[config.mk]
export PLATFORM = asap7
export DESIGN_NAME = sync_counter3
export DESIGN_NICKNAME = d
export VERILOG_FILES = /design/src/rtl/sync_counter_pkg.sv /design/src/rtl/sync_tff.sv /design/src/rtl/sync_counter3.sv
export SDC_FILE = /design/constraint.sdc
export NUM_CORES = 1
export LEC_CHECK = 0
export ABC_CLOCK_PERIOD_IN_PS = 190
export BUFFER_PORTS_ARGS = -buffer_cell BUFx2_ASAP7_75t_R
export CAP_MARGIN = 40
export CORE_AREA = 1 1 5.1 5.3
export CORNER = BC
export CTS_CLUSTER_DIAMETER = 20
export DETAILED_ROUTE_END_ITERATION = 10
export DIE_AREA = 0 0 6.1 6.3
export PLACE_DENSITY_LB_ADDON = 0.3
export SLEW_MARGIN = 10
export SYNTH_ARGS = -nofsm -noshare
export SYNTH_HDL_FRONTEND = slang
export SYNTH_SLANG_ARGS = --single-unit
[constraint.sdc]
# times in ps, capacitances in fF
create_clock -name clock -period 190 [get_ports clock]
set_input_delay 9.5 -clock clock [delete_from_list [all_inputs] [get_ports clock]]
set_output_delay 9.5 -clock clock [all_outputs]
set_load 0.5 [all_outputs]
[src/rtl/sync_counter_pkg.sv]
// rtl/sync_counter_pkg.sv - shared width, terminal value and count type for sync_counter3
`timescale 1ns/100ps
package sync_counter_pkg;
    localparam int CNT_W = 3;
    localparam logic [CNT_W-1:0] CNT_MAX = 3'd7;
    typedef logic [CNT_W-1:0] cnt_t;
endpackage

[src/rtl/sync_tff.sv]
// rtl/sync_tff.sv - T flip-flop with asynchronous active-high clear that loads init
`timescale 1ns/100ps
module sync_tff (
    input  logic clock,
    input  logic clear,
    input  logic t,
    input  logic init,
    output logic q
);
    always_ff @(posedge clock or posedge clear) begin
        if (clear) begin
            q <= init;
        end else if (t) begin
            q <= ~q;
        end
    end
endmodule

[src/rtl/sync_counter3.sv]
// rtl/sync_counter3.sv - 3-bit synchronous up-counter built from T flip-flops
// Optional terminal-count output tc is built when SYNC_COUNTER3_TC_EN is defined.
`timescale 1ns/100ps
module sync_counter3
    import sync_counter_pkg::*;
#(
    parameter cnt_t RESET_VALUE = 3'b000
) (
    input  logic clock,
    input  logic clear,
    input  logic enable,
    output logic Y0,
    output logic Y1,
    output logic Y2
`ifdef SYNC_COUNTER3_TC_EN
    ,
    output logic tc
`endif
);
    cnt_t q;
    cnt_t t;

    // Each bit toggles only when enable and every lower bit are set.
    always_comb begin
        t    = '0;
        t[0] = enable;
        t[1] = enable & q[0];
        t[2] = enable & q[0] & q[1];
    end

    for (genvar i = 0; i < CNT_W; i++) begin : g_bit
        sync_tff u_tff (
            .clock (clock),
            .clear (clear),
            .t     (t[i]),
            .init  (RESET_VALUE[i]),
            .q     (q[i])
        );
    end

    assign Y0 = q[0];
    assign Y1 = q[1];
    assign Y2 = q[2];

`ifdef SYNC_COUNTER3_TC_EN
    // Gated by clear so a RESET_VALUE of 7 cannot flag a wrap during reset.
    assign tc = enable & ~clear & (q == CNT_MAX);
`else
`endif
endmodule

==> impl_metrics.ini, run 1 <==
[status]
outcome = complete, no violations

[layout]
final_area_um2 = 3.78
layout_common_cells = 11 x BUFx2, 4 x INVx1, 3 x DFFASRHQNx1, 3 x TIEHIx1
nFillCells = 83
final_nets = 31
multi_input_area_um2 = 0.598
area_delta_synth_final_pct = 87.7
seq_area_um2 = 1.14
top_register = g_bit.u_tff.q
layout-drive-gt1-share_pct = 51.9
mostFrequentLayoutCell = BUFx2
diodes = 0
largest_reg_flops = 3
largestRegisters = g_bit.u_tff.q x3

[routing]
wl_m4_um = 1
drt_iter0_drc = 0
via_count = 148
m3_length_um = 19
wire_per_inst_um = 0.596
postRouteAntennaNets = 0
drc = 0
viasPerCell = 2.60
routed_wl_um = 34
m2Wirelength_um = 9
dr.pass1.iters = 1

[yosys]
synthAdderAreaFrac_pct = 0
synth.largest_area_cell = DFFASRHQNx1
synth_compound_area_share_pct = 4.35
synth_comb_area_leader = XOR/XNOR gates
synth_area_leaders = DFFASRHQNx1 57%, INVx1 8.7%, XNOR2x1 8.7%, XNOR2x2 8.0%, AND2x2 4.3%
ys_warn_count = 1
synthCells = 14
synth.top_cell.area_share_pct = 56.5
synthSimpleGateAreaFrac_pct = 8.70
synth-xor-area-share_pct = 16.7
avgSynthCellArea_um2 = 0.144
netlist_area_um2 = 2.01
ys_ff_latch = 3
yosysSeqAreaShare_pct = 56.5
ys_types = 9

[power_and_ir_drop]
pwr-share-seq_pct = 36.0
irDropWorstVdd_v = 0.00493
clock_power_share_pct = 26.9
p_int_mw = 0.105
switchingPower_mw = 0.0404
comb_power_share_pct = 37.1
switching_share_pct = 27.7
power_density_mw_per_mm2 = 38600
p_leak_nw = 1.46

[die]
start_util_pct = 12.3
die_width_um = 6.10
die_h_um = 6.30
rows = 15
dieArea_um2 = 38.4
core_area_um2 = 16.4
pin_count = 6

[clocking]
clk_path_buf_depth = 2
insertion_delay_ps = 24
cts_resized = 0
cts_hold_buf = 2
clock_sinks = 3
h-tree-depth = 1
cts-root-buf = BUFx2
cts_setup_buffers = 0
cts_tree = done
cts_buffers = 3
cts.clk_slew.worst_paths_ps = 7

[placement]
place.gp.congestion = 0.457
hpwlAfterDp_um = 26.8
io_buffers = 5
placedInstanceArea_um2 = 3.34

[setup_path]
startpoint_type = flop
critical_path_class = reg2out
cp-end-kind = primary output
cp.required_ps = 181
critPathMaxFanout = 3
worstPathArrival_ps = 99

[global_route]
grt_pass1_wl_um = 53
grt_overflow = 0
grt_pass1_vias = 160
grt.total_usage_pct = 1.27
grt_max_degree = 4

[min_path]
hp-class = in2reg

[timing]
max_slew_margin_pct = 91.5
max_freq_mhz = 9220
finalCriticalPeriod_ps = 108
slew_violations = 0
rsz0062_at_grt = no
tns_ps = 0
worst_slew_pin_slew_ps = 27.3
period_share_pct = 57.1
skew_ps = 0.611
setup_viol = 0
final_hold_viol_count = 0

[run]
cap_violations = 0
[worst max-delay path, cell delays in order, from the launching register on]
cell         delay (ps)
DFFASRHQNx1          47
INVx1                13
BUFx2                14
[synth_stat cells]
| cell | n |
|---|---|
| INVx1 | 4 |
| DFFASRHQNx1 | 3 |
| AND2x2 | 1 |
| AO21x1 | 1 |
| INVx2 | 1 |
| OR3x1 | 1 |
| TIEHIx1 | 1 |
| XNOR2x1 | 1 |
| XNOR2x2 | 1 |
[routing by layer]
metal  GRT usage [%]  vias up  share of wire (%)
M1                 -       59                  -
M2              1.64       75                 26
M3              2.36        8                 56
M4             0.459        6                2.9
M5              1.85        0                8.8
M6                 0        0                  0
M7                 0        -                  0
[cell families after synthesis]
family,count (synthesis)
AO/OA/AOI/OAI,1
XOR/XNOR,2
buffers and inverters,5
flip-flops,3
other,1
AND/OR/NAND/NOR,2
[power by group through the flow]
stage	registers (mW)	logic, mW	clock network, mW
after floorplan	0.0512	0.0371	0
after global placement	0.0525	0.0536	0
after detailed placement	0.0529	0.0535	0
after CTS	0.0527	0.0548	0.0396
after global routing	0.0531	0.0567	0.0411
final	0.0525	0.0540	0.0392
[area by class of cell]
| type | instances | share of cell area, % |
|---|---|---|
| inverters | 5 | 6.18 |
| flip-flops and latches | 3 | 30.1 |
| clock buffers | 4 | 7.72 |
| repair buffers | 7 | 13.5 |
| tie cells | 3 | 3.47 |
| multi-input cells | 5 | 15.8 |
| well taps | 30 | 23.2 |
[path summary, 6_finish.rpt]
path                                  startpoint               end  slack, ps  cells past startpoint
worst max-delay path            g_bit[0].u_tff.q                Y0         82                      2
worst min-delay path                      enable  g_bit[0].u_tff.q          5                      2
worst max register to register  g_bit[0].u_tff.q  g_bit[1].u_tff.q         89                      3
worst min register to register  g_bit[2].u_tff.q  g_bit[2].u_tff.q         42                      2
max in group asynchronous                  clear  g_bit[0].u_tff.q        170                      4
min in group asynchronous                  clear  g_bit[1].u_tff.q          9                      4
[metrics by stage]
| step | cells | setup slack [ps] | util [%] | hold slack, ps | total power [mW] |
|---|---|---|---|---|---|
| 3_5_place_dp | 51 | 90.0 | 20.4 | 15.3 | 0.106 |
| 3_3_place_gp | 51 | 90.8 | 20.4 | 14.1 | 0.106 |
| 6_report | 57 | 81.6 | 23.0 | 5.13 | 0.146 |
| 4_1_cts | 57 | 80.8 | 23.0 | 4.95 | 0.147 |
| 2_1_floorplan | 16 | 94.1 | - | 0.219 | 0.0883 |
| 5_1_grt | 57 | 77.6 | 23.0 | 4.64 | 0.151 |
No activity file was read; power rests on OpenSTA's default activity.
==> inputs of run 2 (changes only) <==
--- a/config.mk
+++ b/config.mk
@@ -5,7 +5,8 @@
 export SDC_FILE = /design/constraint.sdc
 export NUM_CORES = 1
 export LEC_CHECK = 0
-export ABC_CLOCK_PERIOD_IN_PS = 190
+export ABC_AREA = 1
+export ABC_CLOCK_PERIOD_IN_PS = 90
 export BUFFER_PORTS_ARGS = -buffer_cell BUFx2_ASAP7_75t_R
 export CAP_MARGIN = 40
 export CORE_AREA = 1 1 5.1 5.3
==> constraint.sdc (replaced) <==
# times in ps, capacitances in fF
create_clock -name clock -period 90 [get_ports clock]
set_input_delay 4.5 -clock clock [delete_from_list [all_inputs] [get_ports clock]]
set_output_delay 4.5 -clock clock [all_outputs]
set_load 0.5 [all_outputs]
==> run 2 against run 1 <==
The run now ends with setup timing unresolved. Setup slack got worse by 98 ps. Non-clock buffer count increased by 4. Die area unchanged. Sequential power increased by 140%. Total power increased to 2.8 times the previous value. Highest routed layer unchanged.
==> impl_metrics.ini, run 2 <==
[timing]
finalCriticalPeriod_ps = 106
timing.final.ws_setup_ps = -16.1
worst_slew_pin_slew_ps = 37.8
max_freq_mhz = 9420
setup_viol = 6
skew_ps = 0.245
max_slew_margin_pct = 88.2
rsz0062_at_grt = yes
period_share_pct = 118
slew_violations = 0
final_hold_viol_count = 0

[yosys]
synth_commonest_cells = 3 x DFFASRHQNx1, 2 x INVx1, 2 x INVx4, 2 x NAND2x2
yosysSeqAreaShare_pct = 45.6
synth_area_leaders = DFFASRHQNx1 46%, NAND2x2 12%, INVx4 7.0%, XOR2x1 7.0%, NAND3x1 6.4%
ys_warn_count = 1
avgSynthCellArea_um2 = 0.156
ys_async_sr_fraction_pct = 100
synth.largest_area_cell = DFFASRHQNx1
synth.top_cell.area_share_pct = 45.6
ys_ff_latch = 3
yosysMostFrequentCell = DFFASRHQNx1
netlist_area_um2 = 2.49
synth_ff_type = DFFASRHQNx1
ys_types = 11
synthCells = 16

[power_and_ir_drop]
irDropWorstVdd_v = 0.0145
p_leak_nw = 2.12
finalPower_mw = 0.410
power_density_mw_per_mm2 = 88400

[setup_path]
worst_r2r_path_depth = 2
startpoint_type = flop
critPathMaxFanout = 3
reg2reg_setup_slack_ps = -16
worst_path_dominant_cell_family = flip-flops
worstPathArrival_ps = 117
crit_buf_inv = 1
critical_path.cell_chain = BUFx3, XNOR2x2
max_stage_delay_ps = 53
cp_slowest_cell = DFFASRHQNx1
cp.required_ps = 101
rr_startpoint = g_bit[0].u_tff.q
cp-startpoint = g_bit[0].u_tff.q
reg2reg_to = g_bit[0].u_tff.q
cp-end-kind = flop
critical_path_class = reg2reg

[placement]
io_buffers = 5
place.gp.congestion = 0.457
placedInstanceArea_um2 = 3.82
hpwlAfterDp_um = 32.5

[die]
dieArea_um2 = 38.4
start_util_pct = 15.2
core_area_um2 = 16.4
rows = 15
pin_count = 6
die_h_um = 6.30
die_width_um = 6.10

[layout]
nFillCells = 89
final_area_um2 = 4.64
layout-drive-gt1-share_pct = 63.6
top_register = g_bit.u_tff.q
mostFrequentLayoutCell = BUFx2
final_nets = 37
largest_reg_flops = 3
largestRegisters = g_bit.u_tff.q x3
utilization_pct = 28.3
diodes = 0
area_delta_synth_final_pct = 86.0
layout_common_cells = 9 x BUFx2, 6 x BUFx3, 3 x DFFASRHQNx1, 3 x TIEHIx1

[clocking]
h-tree-depth = 1
cts_buffers = 3
clock_sinks = 3
insertion_delay_ps = 24
clk_path_buf_depth = 2
cts.clk_slew.worst_paths_ps = 7
cts_tree = done
cts-root-buf = BUFx2

[status]
violations = setup timing
outcome = complete, but fails checks

[min_path]
hp-class = in2async

[routing]
viasPerCell = 2.83
wire_per_inst_um = 0.603
routed_wl_um = 38
postRouteAntennaNets = 0
dr.pass1.iters = 1
via_count = 178
drt_iter0_drc = 0
drc = 0

[global_route]
grt_overflow = 0
grt.total_usage_pct = 1.56
grt_pass1_vias = 178
grt_max_degree = 4
grt_pass1_wl_um = 68

[run]
cap_violations = 0
-- run 2: cell count changes in the layout (fill, tap and decap cells not counted) --
cell,before,now
AND2x2,1,0
AO21x1,1,0
BUFx2,11,9
BUFx3,0,6
INVx1,4,2
INVx4,0,2
NAND2x2,0,2
NAND3x1,0,1
NOR2x1,0,1
OAI21x1,0,1
OR3x1,1,0
XNOR2x1,1,0
XOR2x1,0,1
-- run 2: timing repair --
item,4_1_cts,5_1_grt
hold buffers,3,0
gates resized for setup,3,0
setup buffers,3,0
pin swaps,2,0
endpoints found under the hold margin,4,0
endpoints found under the setup margin,6,6
-- run 2: power by group --
group,switching (mW),internal [mW],leakage (nW)
registers,0.0327,0.0915,0.354
clock network,0.0257,0.0579,0.174
logic,0.0841,0.118,1.60
-- run 2: worst max path at each step --
stage | endpoint | slack [ps] | cells past startpoint
4_1_cts | g_bit[0].u_tff.q | -16 | 2
2_1_floorplan | g_bit[2].u_tff.q | -14 | 4
5_1_grt | Y0 | -19 | 2
3_3_place_gp | g_bit[2].u_tff.q | -17 | 4
6_report | g_bit[0].u_tff.q | -16 | 2
3_5_place_dp | g_bit[2].u_tff.q | -18 | 4
-- run 2: area by class of cell --
type                    instances  area (um2)  share of cell area [%]
flip-flops and latches          3        1.14                    24.5
multi-input cells               7       0.991                    21.4
repair buffers                 11       0.889                    19.2
well taps                      30       0.875                    18.9
inverters                       5       0.321                    6.92
clock buffers                   4       0.292                    6.29
tie cells                       3       0.131                    2.83
-- run 2: cell families (layout without fill, tap and decap cells) --
family	after synthesis	in the layout	share of synthesized area, %
xor+xnor	2	2	13.5
compound gates	1	1	4.68
other cells	1	3	1.75
buf+inv	5	20	12.9
simple gates	4	4	21.6
flops	3	3	45.6
-- run 2: through the flow --
stage / TNS [ps] / setup WS, ps / hold slack (ps) / std cells
after floorplan: -26.8 / -14.4 / -4.78 / 18
after global placement: -33.9 / -16.9 / 9.03 / 53
after detailed placement: -35.4 / -17.9 / 10.3 / 53
after CTS: -78.8 / -16.2 / 3.17 / 63
after global routing: -94.9 / -19.3 / 3.70 / 63
final: -77.1 / -16.1 / 3.29 / 63
-- run 2: metal layers --
layer / track usage (%) / routed length, um / share of wire, %
M6: 0 / 0 / 0
M4: 2.18 / 5 / 13
M5: 0.871 / 2 / 5.3
M3: 2.03 / 16 / 42
M2: 2.97 / 13 / 34
M7: 0 / 0 / 0
-- run 2: tightest hold or removal path: stages --
cell	delay (ps)
BUFx2	10
BUFx2	12
BUFx2	12
INVx1	9
==> inputs of run 3 (changes only) <==
--- a/config.mk
+++ b/config.mk
@@ -5,7 +5,6 @@
 export SDC_FILE = /design/constraint.sdc
 export NUM_CORES = 1
 export LEC_CHECK = 0
-export ABC_AREA = 1
 export ABC_CLOCK_PERIOD_IN_PS = 90
 export BUFFER_PORTS_ARGS = -buffer_cell BUFx2_ASAP7_75t_R
 export CAP_MARGIN = 40
==> run 3 against run 2 <==
The flow still finishes with violations (setup timing). Global-route usage is 0.12 points higher. Sequential share of layout area increased by 3.8 points. Setup slack better by 4.7 ps. Wire length rose by 2.6%. Core utilization fell by 3.8 points. Cell area down 14%. Count of clock-buffer cells in the layout unchanged. Register-to-register slack better by 5 ps. Die area unchanged. Maximum frequency grew 4.7%. Clock skew up 0.76 ps. Critical path type is now reg2out. Highest routed layer unchanged.
==> impl_metrics.ini, run 3 (synthesized netlist as in run 1, its figures left out) <==
[run]
cap_violations = 0

[setup_path]
cp.required_ps = 86
cp-end-kind = primary output
max_stage_delay_ps = 45
critical_path.cell_chain = INVx1, BUFx3
cp_slowest_cell = DFFASRHQNx1
critPathMaxFanout = 3
startpoint_type = flop
critical_path_class = reg2out
worstPathArrival_ps = 97

[clocking]
cts_tree = done
clk_path_buf_depth = 2
cts_buffers = 3
insertion_delay_ps = 25
clock_sinks = 3
h-tree-depth = 1
cts.clk_slew.worst_paths_ps = 7
cts-root-buf = BUFx2

[timing]
final_hold_viol_count = 0
skew_ps = 1.00
timing.final.ws_setup_ps = -11.4
whs_ps = 1.11
worst_slew_pin_slew_ps = 24.7
finalCriticalPeriod_ps = 101
max_slew_margin_pct = 92.3
slew_violations = 0
rsz0062_at_grt = yes
max_freq_mhz = 9860
setup_viol = 6
period_share_pct = 113

[status]
violations = setup timing
outcome = complete, but fails checks

[layout]
layout-drive-gt1-share_pct = 58.6
final_area_um2 = 4.01
largest_reg_flops = 3
layout_common_cells = 8 x BUFx2, 5 x BUFx3, 3 x INVx1, 3 x DFFASRHQNx1, 3 x TIEHIx1
nFillCells = 81
final_nets = 33
area_delta_synth_final_pct = 99.3
mostFrequentLayoutCell = BUFx2
seq_area_um2 = 1.14
largestRegisters = g_bit.u_tff.q x3
diodes = 0
multi_input_area_um2 = 0.598
top_register = g_bit.u_tff.q

[power_and_ir_drop]
irDropWorstVdd_v = 0.0152
power_density_mw_per_mm2 = 87200
p_leak_nw = 1.68

[routing]
drc = 0
viasPerCell = 2.78
wire_per_inst_um = 0.661
postRouteAntennaNets = 0
routed_wl_um = 39
via_count = 164
drt_iter0_drc = 0
dr.pass1.iters = 1

[placement]
hpwlAfterDp_um = 31.2
place.gp.congestion = 0.457
io_buffers = 5
placedInstanceArea_um2 = 3.43
pre_cts_ws_ps = -7.90

[die]
dieArea_um2 = 38.4
die_h_um = 6.30
rows = 15
pin_count = 6
start_util_pct = 12.3
die_width_um = 6.10
core_area_um2 = 16.4

[global_route]
grt_pass1_wl_um = 72
grt_overflow = 0
grt_max_degree = 4
use_m3_pct = 3.09
grt.total_usage_pct = 1.67
gr-usage-m4_pct = 0.917
use_m2_pct = 2.35
grt_busiest_layer = M3
grt_pass1_vias = 185

[min_path]
hp-class = in2reg
[run 3: final timing paths]
kind                                  start                to  slack, ps  cells past startpoint
min reg2reg                g_bit[1].u_tff.q  g_bit[2].u_tff.q         53                      2
min in group asynchronous             clear  g_bit[2].u_tff.q          4                      4
max                        g_bit[0].u_tff.q                Y0        -11                      2
min                                  enable  g_bit[0].u_tff.q          1                      2
max reg2reg                g_bit[0].u_tff.q  g_bit[1].u_tff.q        -11                      3
max in group asynchronous             clear  g_bit[1].u_tff.q         76                      4
[run 3: final cells by class]
| class | instances | share of cell area, % |
|---|---|---|
| Tie cell | 3 | 3.27 |
| Multi-Input combinational cell | 5 | 14.9 |
| Tap cell | 30 | 21.8 |
| Sequential cell | 3 | 28.4 |
| Clock buffer | 4 | 7.27 |
| Inverter | 5 | 6.18 |
| Timing Repair Buffer | 9 | 18.2 |
[run 3: worst max-delay path, delay by kind of cell, from the launching register on]
family / cells / cell delay [ps]
DFF: 1 / 45
buffers and inverters: 2 / 26
[run 3: metal layers]
| metal | wire (um) | vias to the layer above | part of all wire (%) |
|---|---|---|---|
| M7 | 0 | - | 0 |
| M6 | 0 | 0 | 0 |
| M5 | 5 | 0 | 13 |
| M4 | 4 | 6 | 10 |
| M3 | 18 | 11 | 46 |
| M2 | 10 | 84 | 26 |
| M1 | - | 63 | - |
[run 3: stage by stage]
step           total power [mW]  util (%)  cells  TNS, ps
6_report                  0.350      24.4     59    -43.7
5_1_grt                   0.362      24.4     59    -59.7
4_1_cts                   0.352      24.4     59    -43.7
3_5_place_dp              0.239      20.9     52    -20.0
3_3_place_gp              0.237      20.9     52    -14.5
2_1_floorplan             0.187         -     16    -11.4
[run 3: where the power goes]
| part | switching [mW] | internal [mW] | total, mW |
|---|---|---|---|
| Combinational | 0.0519 | 0.102 | 0.154 |
| Sequential | 0.0178 | 0.0929 | 0.111 |
| Clock | 0.0268 | 0.0580 | 0.0847 |
| Total | 0.0964 | 0.253 | 0.350 |
[run 3: repair_timing]
action / in CTS / in global routing
hold buffers: 2 / 0
resized for setup: 4 / 0
pin swaps: 2 / 1
setup endpoints to repair: 6 / 6
gates cloned: 0 / 0
setup buffers: 1 / 0
hold endpoints to repair: 3 / 0
